File: config.mk
export PLATFORM = ihp-sg13g2
export DESIGN_NAME = mod_updown_counter
export DESIGN_NICKNAME = d
export VERILOG_FILES = /design/src/rtl/mod_updown_counter.sv
export SDC_FILE = /design/constraint.sdc
export NUM_CORES = 1
export LEC_CHECK = 0
export ABC_CLOCK_PERIOD_IN_PS = 800
export BUFFER_PORTS_ARGS = -buffer_cell sg13g2_buf_1
export CORE_AREA = 22 22 85 88
export CTS_BUF_LIST = sg13g2_buf_4 sg13g2_buf_8
export CTS_CLUSTER_DIAMETER = 60
export DETAILED_ROUTE_END_ITERATION = 10
export DIE_AREA = 0 0 107 110
export GPL_ROUTABILITY_DRIVEN = 0
export PLACE_DENSITY = 0.51
export SLEW_MARGIN = 30
export SYNTH_ARGS = -nofsm -noshare
export SYNTH_HDL_FRONTEND = slang
export SYNTH_SLANG_ARGS = --single-unit
export TNS_END_PERCENT = 100
File: constraint.sdc
create_clock -name clk -period 0.8 [get_ports clk]
set_input_delay 0 -clock clk [delete_from_list [all_inputs] [get_ports clk]]
set_output_delay 0 -clock clk [all_outputs]
set_load 0.02 [all_outputs]
File: src/rtl/mod_updown_counter.sv
`default_nettype none
// ============================================================================
//  Module   : mod_updown_counter
//  Brief    : Loadable up/down modulo counter (0..MAX) stepped by a
//             synchronised, edge-detected active-low pushbutton.
//  Revision : 1.0 - initial release
// ============================================================================
module mod_updown_counter #(
    parameter int WIDTH    = 4,
    parameter int MAX      = 9,
    parameter int SATURATE = 0
) (
    input  logic             clk,
    input  logic             reset,
    input  logic             step_n,
    input  logic             en,
    input  logic             up,
    input  logic             load_n,
    input  logic [WIDTH-1:0] d,
    output logic [WIDTH-1:0] q,
    output logic             tc,
    output logic             at_max,
    output logic             at_min
);

    generate
        if (WIDTH < 1 || WIDTH > 16 || MAX < 1 || MAX > (2 ** WIDTH) - 1) begin : g_bad_params
            $error("mod_updown_counter: illegal WIDTH/MAX combination");
        end
    endgenerate

    localparam logic [WIDTH-1:0] c_max  = WIDTH'(MAX);
    localparam logic [WIDTH-1:0] c_zero = '0;
    localparam logic [WIDTH-1:0] c_one  = WIDTH'(1);
    localparam logic             c_wrap = (SATURATE == 0);

    logic             r_s1;
    logic             r_s2;
    logic             r_s3;
    logic [WIDTH-1:0] r_q;
    logic             r_tc;
    logic             w_step_evt;

    // Falling edge of the synchronised key; the chain resets to "pressed"
    // so a key held through reset release never produces an event.
    assign w_step_evt = r_s3 & ~r_s2;

    always_ff @(posedge clk) begin
        if (reset) begin
            r_s1 <= 1'b0;
            r_s2 <= 1'b0;
            r_s3 <= 1'b0;
            r_q  <= c_zero;
            r_tc <= 1'b0;
        end else begin
            r_s1 <= step_n;
            r_s2 <= r_s1;
            r_s3 <= r_s2;
            r_tc <= 1'b0;
            if (!load_n) begin
                r_q <= (d > c_max) ? c_max : d;
            end else if (w_step_evt && en) begin
                if (up) begin
                    if (r_q == c_max) begin
                        if (c_wrap) begin
                            r_q  <= c_zero;
                            r_tc <= 1'b1;
                        end
                    end else begin
                        r_q <= r_q + c_one;
                    end
                end else begin
                    if (r_q == c_zero) begin
                        if (c_wrap) begin
                            r_q  <= c_max;
                            r_tc <= 1'b1;
                        end
                    end else begin
                        r_q <= r_q - c_one;
                    end
                end
            end
        end
    end

    assign q      = r_q;
    assign tc     = r_tc;
    assign at_max = (r_q == c_max);
    assign at_min = (r_q == c_zero);

endmodule
`default_nettype wire
==> results.yml, run 1 <==
placed_design:
  placed_cells: 89
  dp_hpwl_um: 1530
  io_buffers: 16
  place_ws_ns: -0.0343
critical_path:
  cp-end-kind: "flip-flop"
  path_max_fanout: 6
  critPathLaunchType: "flip-flop"
  arrival_ns: 0.90
  reg2regPathDepth: 5
  rr_startpoint: "q[0]"
  required_ns: 0.83
  r2r-end: "q[3]"
  path_class: "reg2reg"
  regToRegSetupSlack_ns: -0.07
clocking:
  cts-htree-levels: 1
  cts_buffers: 3
  cts_tree: "built"
  cts-root-buf: "buf_4"
  clockBufferDepth: 2
  clkTransAtPathRegs_ns: 0.04
  numClockSinks: 8
  clock_latency_ns: 0.17
power:
  cellPowerDensity_nw_per_um2: 756
  ir_drop_uv: 6100
  finalPower_uw: 980
  seq_power_share_pct: 59.1
  p_switching_uw: 197
  internal_power_uw: 782
  leakagePower_nw: 176
  p_clk_share_pct: 24.9
  netSwitchingFraction_pct: 20.1
  pwr-share-comb_pct: 16.0
synthesis:
  ys_seq_area_share_pct: 42.3
  synth_top_area_share_pct: 42.3
  yosys_warnings: 1
  yosys-top-cells-area: "dfrbpq_1 (42%), a21oi_1 (4.9%), buf_16 (4.9%)"
  syn_avg_cell_area_um2: 16.3
  synth_ff_type: "dfrbpq_1"
  syn_area_um2: 927
  synth_top_area_cell: "dfrbpq_1"
  synth_cells: 57
  yosysUniqueCellTypes: 26
  ys_ff_latch: 8
global_routing:
  grt_max_degree: 8
  grt_pass1_vias: 483
  grt_use_total_pct: 2.46
  grt-ovfl-total: 0
  grt_antenna_before_repair: 0
  grt_first_pass_wirelength_um: 3050
detailed_routing:
  drtIter0Drc: 27
  ant_nets: 0
  drc: 0
  wire_per_inst_um: 19.8
  via_per_inst: 5.08
  num_vias: 503
  first_pass_iters: 4
  routed_wl_um: 1970
sta:
  min_period_ns: 0.870
  tightest_slew_ns: 0.155
  grt_setup_unrepaired: "true"
  skew_ns: 0.00288
  hold_viol_final: 0
  setup_violations: 7
  maxSlewViolCount: 0
  min_period_over_period_pct: 109
  setup-tns-final_ns: -0.349
  fmax_ghz: 1.15
  fin_ws_ns: -0.0698
  drv_fanout: 0
  max_slew_margin_pct: 93.8
flow_run:
  cap_violations: 0
floorplan:
  chipWidth_um: 107
  core-area_um2: 4040
  die_area_um2: 11800
  num_tap_cells: 0
  die_h_um: 110
  io-pin-count: 17
  row_count: 17
  start_util_pct: 22.9
final_layout:
  synthToLayoutAreaGrowth_pct: 39.7
  fin_nets: 110
  drive_above_1_share_pct: 17.2
  seq_area_um2: 397
  antenna_cells: 0
  multiInputGateArea_um2: 455
  fillers: 276
  instances_no_fill: 99
  post-route-util_pct: 32.1
status:
  violations: "negative setup slack"
  status: "finished with violations"
hold_path:
  worstHoldStart: "reset"
  hold_end: "r_s3"
  holdCritPathClass: "in2reg"
  min_path_cells: 2
routing by layer:
metal	wire length [um]	GRT usage, %
Metal4	24	0
Metal5	0	0
Metal2	1270	7.60
Metal3	671	2.80
critical path: stages, from the launching register on:
cell	delay, ns
dfrbpq_2	0.21
buf_1	0.09
xnor2_1	0.12
a21oi_1	0.11
a22oi_1	0.08
a221oi_1	0.14
worst max-delay path by stage:
stage          startpoint   end  depth (start not counted)
6_report             q[0]  q[3]                          5
5_1_grt              q[0]  q[3]                          5
4_1_cts              r_s2  q[0]                          4
3_5_place_dp         q[0]  q[3]                          4
3_3_place_gp         q[0]  q[3]                          4
2_1_floorplan        q[0]  q[3]                          5
Yosys cell counts, types with 2 or more instances:
cell,instances
a221oi_1,2
o21ai_1,5
nor2b_1,4
nor2_1,3
a21oi_1,5
xor2_1,2
mux2_1,2
dfrbpq_1,8
nor3_1,4
inv_1,6
flip-flops by register name, summed over array words and instances, names as in the netlist:
register	cells
q	4
r_s1	1
r_s2	1
r_s3	1
tc	1
power groups by stage:
stage | Combinational [mW] | Clock (mW) | Sequential [mW]
2_1_floorplan | 0.0853 | 0 | 0.592
3_3_place_gp | 0.139 | 0 | 0.587
3_5_place_dp | 0.140 | 0 | 0.586
4_1_cts | 0.148 | 0.254 | 0.580
5_1_grt | 0.175 | 0.271 | 0.580
6_report | 0.157 | 0.244 | 0.579
what timing repair did:
action,CTS,global route
setup endpoints to repair,5,7
pin swaps,4,7
setup buffers,1,4
cloned,0,0
endpoints found under the hold margin,1,0
hold buffers,1,0
gates resized for setup,4,4
cell type report:
type / count / area share (%)
clock buffers: 3 / 3.36
clock inverters: 1 / 0.420
multi-input cells: 40 / 35.2
flip-flops and latches: 8 / 30.7
repair buffers: 33 / 23.4
inverters: 6 / 2.52
tie cells: 8 / 4.48
layout by cell type, fill, tap and decap left out, types with 2 or more instances in the layout:
cell,Yosys,layout
a21oi_1,5,4
a221oi_1,2,2
buf_1,0,26
buf_2,0,3
buf_4,1,3
buf_8,0,3
dfrbpq_1,8,5
dfrbpq_2,0,3
inv_1,6,7
mux2_1,2,2
nor2_1,3,3
nor2b_1,4,4
nor3_1,4,2
nor3_2,1,3
o21ai_1,5,5
tiehi,1,8
xor2_1,2,2
stage by stage:
stage               hold WS [ns]  cell area [um^2]
finish                    0.0270              1300
global route              0.0481              1300
CTS                       0.0269              1240
detailed placement         0.153              1150
global placement           0.149              1150
floorplan                 0.0528               982
cell families after synthesis:
logic type | Yosys count | synth area share (%)
simple gates | 21 | 22.9
compound gates | 14 | 15.5
flops | 8 | 42.3
buf+inv | 8 | 9.98
xor+xnor | 3 | 4.70
mux | 2 | 3.91
other cells | 1 | 0.783
No activity file was read; power rests on OpenSTA's default activity.
==> run 2, diff against run 1 <==
--- a/config.mk
+++ b/config.mk
@@ -5,7 +5,8 @@
 export SDC_FILE = /design/constraint.sdc
 export NUM_CORES = 1
 export LEC_CHECK = 0
-export ABC_CLOCK_PERIOD_IN_PS = 800
+export ABC_AREA = 1
+export ABC_CLOCK_PERIOD_IN_PS = 850
 export BUFFER_PORTS_ARGS = -buffer_cell sg13g2_buf_1
 export CORE_AREA = 22 22 85 88
 export CTS_BUF_LIST = sg13g2_buf_4 sg13g2_buf_8
@@ -13,7 +14,7 @@
 export DETAILED_ROUTE_END_ITERATION = 10
 export DIE_AREA = 0 0 107 110
 export GPL_ROUTABILITY_DRIVEN = 0
-export PLACE_DENSITY = 0.51
+export PLACE_DENSITY = 0.49
 export SLEW_MARGIN = 30
 export SYNTH_ARGS = -nofsm -noshare
 export SYNTH_HDL_FRONTEND = slang
==> constraint.sdc (replaced) <==
create_clock -name clk -period 0.85 [get_ports clk]
set_input_delay 0 -clock clk [delete_from_list [all_inputs] [get_ports clk]]
set_output_delay 0 -clock clk [all_outputs]
set_load 0.02 [all_outputs]
==> results.yml, run 2 <==
status:
  status: "complete, no violations"
global_routing:
  grt_busiest_layer: "Metal2"
  grt_use_total_pct: 2.53
  use_metal3_pct: 4.39
  grt_pass1_vias: 522
  use_metal4_pct: 0
  grt_antenna_before_repair: 0
  grt_max_degree: 8
  grt-ovfl-total: 0
  grt_first_pass_wirelength_um: 3100
  grt.metal2_usage_pct: 5.88
critical_path:
  startpoint: "q[1]"
  slowest_stage: "dfrbpq_2"
  cp-end-kind: "flip-flop"
  required_ns: 0.90
  crit_path_max_incr_delay_ns: 0.20
  critPathTopFamily: "simple AND/OR/NAND/NOR gates"
  crit_top_cell: "nor2_2"
  path_class: "reg2reg"
  rr_startpoint: "q[1]"
  arrival_ns: 0.89
  regToRegSetupSlack_ns: 0.01
  critPathLaunchType: "flip-flop"
  path_max_fanout: 5
  reg2regPathDepth: 8
  path_cells: "nor2_2 -> nand2_2 -> nor2_2 -> nor2_2 -> a21oi_2 -> nor2_2 -> nor2b_2 -> nor2_1"
  path_buf_inv: 0
  r2r-end: "q[2]"
clocking:
  clkTransAtPathRegs_ns: 0.04
  cts-htree-levels: 1
  cts_buffers: 3
  cts-root-buf: "buf_4"
  clockBufferDepth: 2
  clock_latency_ns: 0.16
  numClockSinks: 8
  cts_tree: "built"
synthesis:
  synth_top_area_cell: "dfrbpq_1"
  synth_top_area_share_pct: 42.8
  synth_ff_type: "dfrbpq_1"
  ys_ff_latch: 8
  synth.top_cells.by_count: "nor2_1 (11), inv_1 (9), dfrbpq_1 (8)"
  yosys_warnings: 1
  synth_xor_area_share_pct: 1.58
  synth_compound_area_share_pct: 12.1
  yosysUniqueCellTypes: 17
  ys_seq_area_share_pct: 42.8
  yosysMostFrequentCell: "nor2_1"
  muxShareOfSynthArea_pct: 0
  synth_cells: 68
  yosys-top-cells-area: "dfrbpq_1 (43%), nor2_1 (8.7%), nor2_2 (5.9%)"
  synthSimpleGateAreaFrac_pct: 37.4
  syn_area_um2: 916
  syn_avg_cell_area_um2: 13.5
  synth_comb_area_leader: "simple AND/OR/NAND/NOR gates"
hold_path:
  holdCritPathClass: "in2reg"
  min_path_cells: 3
  hold_end: "tc"
  worstHoldStart: "load_n"
final_layout:
  fin_nets: 116
  final_cell_area_um2: 1240
  largest_reg_flops: 4
  post-route-util_pct: 30.7
  drive_above_1_share_pct: 22.9
  final_cell_mix: "buf_1 (24), nor2_1 (10), inv_1 (8), tiehi (8), nor2_2 (6)"
  final_common_cell: "buf_1"
  instances_no_fill: 105
  synthToLayoutAreaGrowth_pct: 35.4
  antenna_cells: 0
power:
  netSwitchingFraction_pct: 21.1
  seq_power_share_pct: 58.7
  finalPower_uw: 934
  p_clk_share_pct: 23.8
  internal_power_uw: 737
  p_switching_uw: 197
  ir_drop_uv: 4770
  leakagePower_nw: 176
  cellPowerDensity_nw_per_um2: 753
  pwr-share-comb_pct: 17.5
floorplan:
  io-pin-count: 17
  row_count: 17
  die_h_um: 110
  num_tap_cells: 0
  chipWidth_um: 107
  start_util_pct: 22.7
  die_area_um2: 11800
  core-area_um2: 4040
placed_design:
  io_buffers: 16
  postPlaceCellArea_um2: 1130
  dp_hpwl_um: 1760
  placed_cells: 96
sta:
  tightest_slew_ns: 0.133
  min_period_over_period_pct: 98.8
  fmax_ghz: 1.19
  drv_fanout: 0
  max_slew_margin_pct: 94.7
  min_period_ns: 0.840
  maxSlewViolCount: 0
  hold_viol_final: 0
  whs_ns: 0.0264
  skew_ns: 0.000412
  setup_violations: 0
  grt_setup_unrepaired: "true"
detailed_routing:
  wire_per_inst_um: 19.4
  num_vias: 491
  routed_wl_um: 2040
  drc: 0
  via_per_inst: 4.68
  first_pass_iters: 2
  drtIter0Drc: 19
  ant_nets: 0
flow_run:
  cap_violations: 0
## run 2: kinds of logic after synthesis
group	after synthesis
flops	8
compound gates	11
other cells	1
buf+inv	9
xor+xnor	1
simple gates	38
## run 2: worst max path at each step
stage,end,slack [ns],cells after the start
floorplan,q[2],-0.02,8
global placement,q[2],0.02,8
detailed placement,q[2],0.007,8
CTS,q[2],0.00001,8
global route,q[3],-0.06,8
finish,q[2],0.01,8
## run 2: worst register-to-register path, stage delays in order, from the launching register on
cell and delay, ns:
dfrbpq_2 0.20, nor2_2 0.11, nand2_2 0.08, nor2_2 0.07, nor2_2 0.06, a21oi_2 0.08, nor2_2 0.04, nor2b_2 0.04
nor2_1 0.03
## run 2: final cells by class
cell class	instances	area, um^2
multi-input combinational	50	483
clock buffer	3	43.5
inverter	9	52.6
timing repair buffer	26	200
sequential	8	399
fill	297	2800
clock inverter	1	5.44
tie	8	58.1
## run 2: timing repair
item                                    4_1_cts  5_1_grt
pin swaps                                     1        8
endpoints found under the setup margin        2        4
setup buffers                                 0        4
resized for setup                             1        3
hold buffers                                  1        0
hold endpoints to repair                      1        0
## run 2: routing by layer
| layer | share of wire [%] | routed length (um) |
|---|---|---|
| Metal2 | 51 | 1030 |
| Metal3 | 49 | 1010 |
| Metal4 | 0 | 0 |
| Metal5 | 0 | 0 |
## run 2: stage by stage
stage	setup TNS [ns]	worst slack, ns
finish	0	0.00996
global placement	0	0.0241
CTS	0	0.0000112
global route	-0.163	-0.0576
floorplan	-0.0332	-0.0193
detailed placement	0	0.00710
## run 2: power by group through the flow
stage / clock (mW) / combinational (mW) / sequential [mW]
after floorplan: 0 / 0.0896 / 0.562
after global placement: 0 / 0.151 / 0.553
after detailed placement: 0 / 0.151 / 0.554
after CTS: 0.233 / 0.156 / 0.548
after global routing: 0.252 / 0.182 / 0.550
final: 0.222 / 0.163 / 0.548
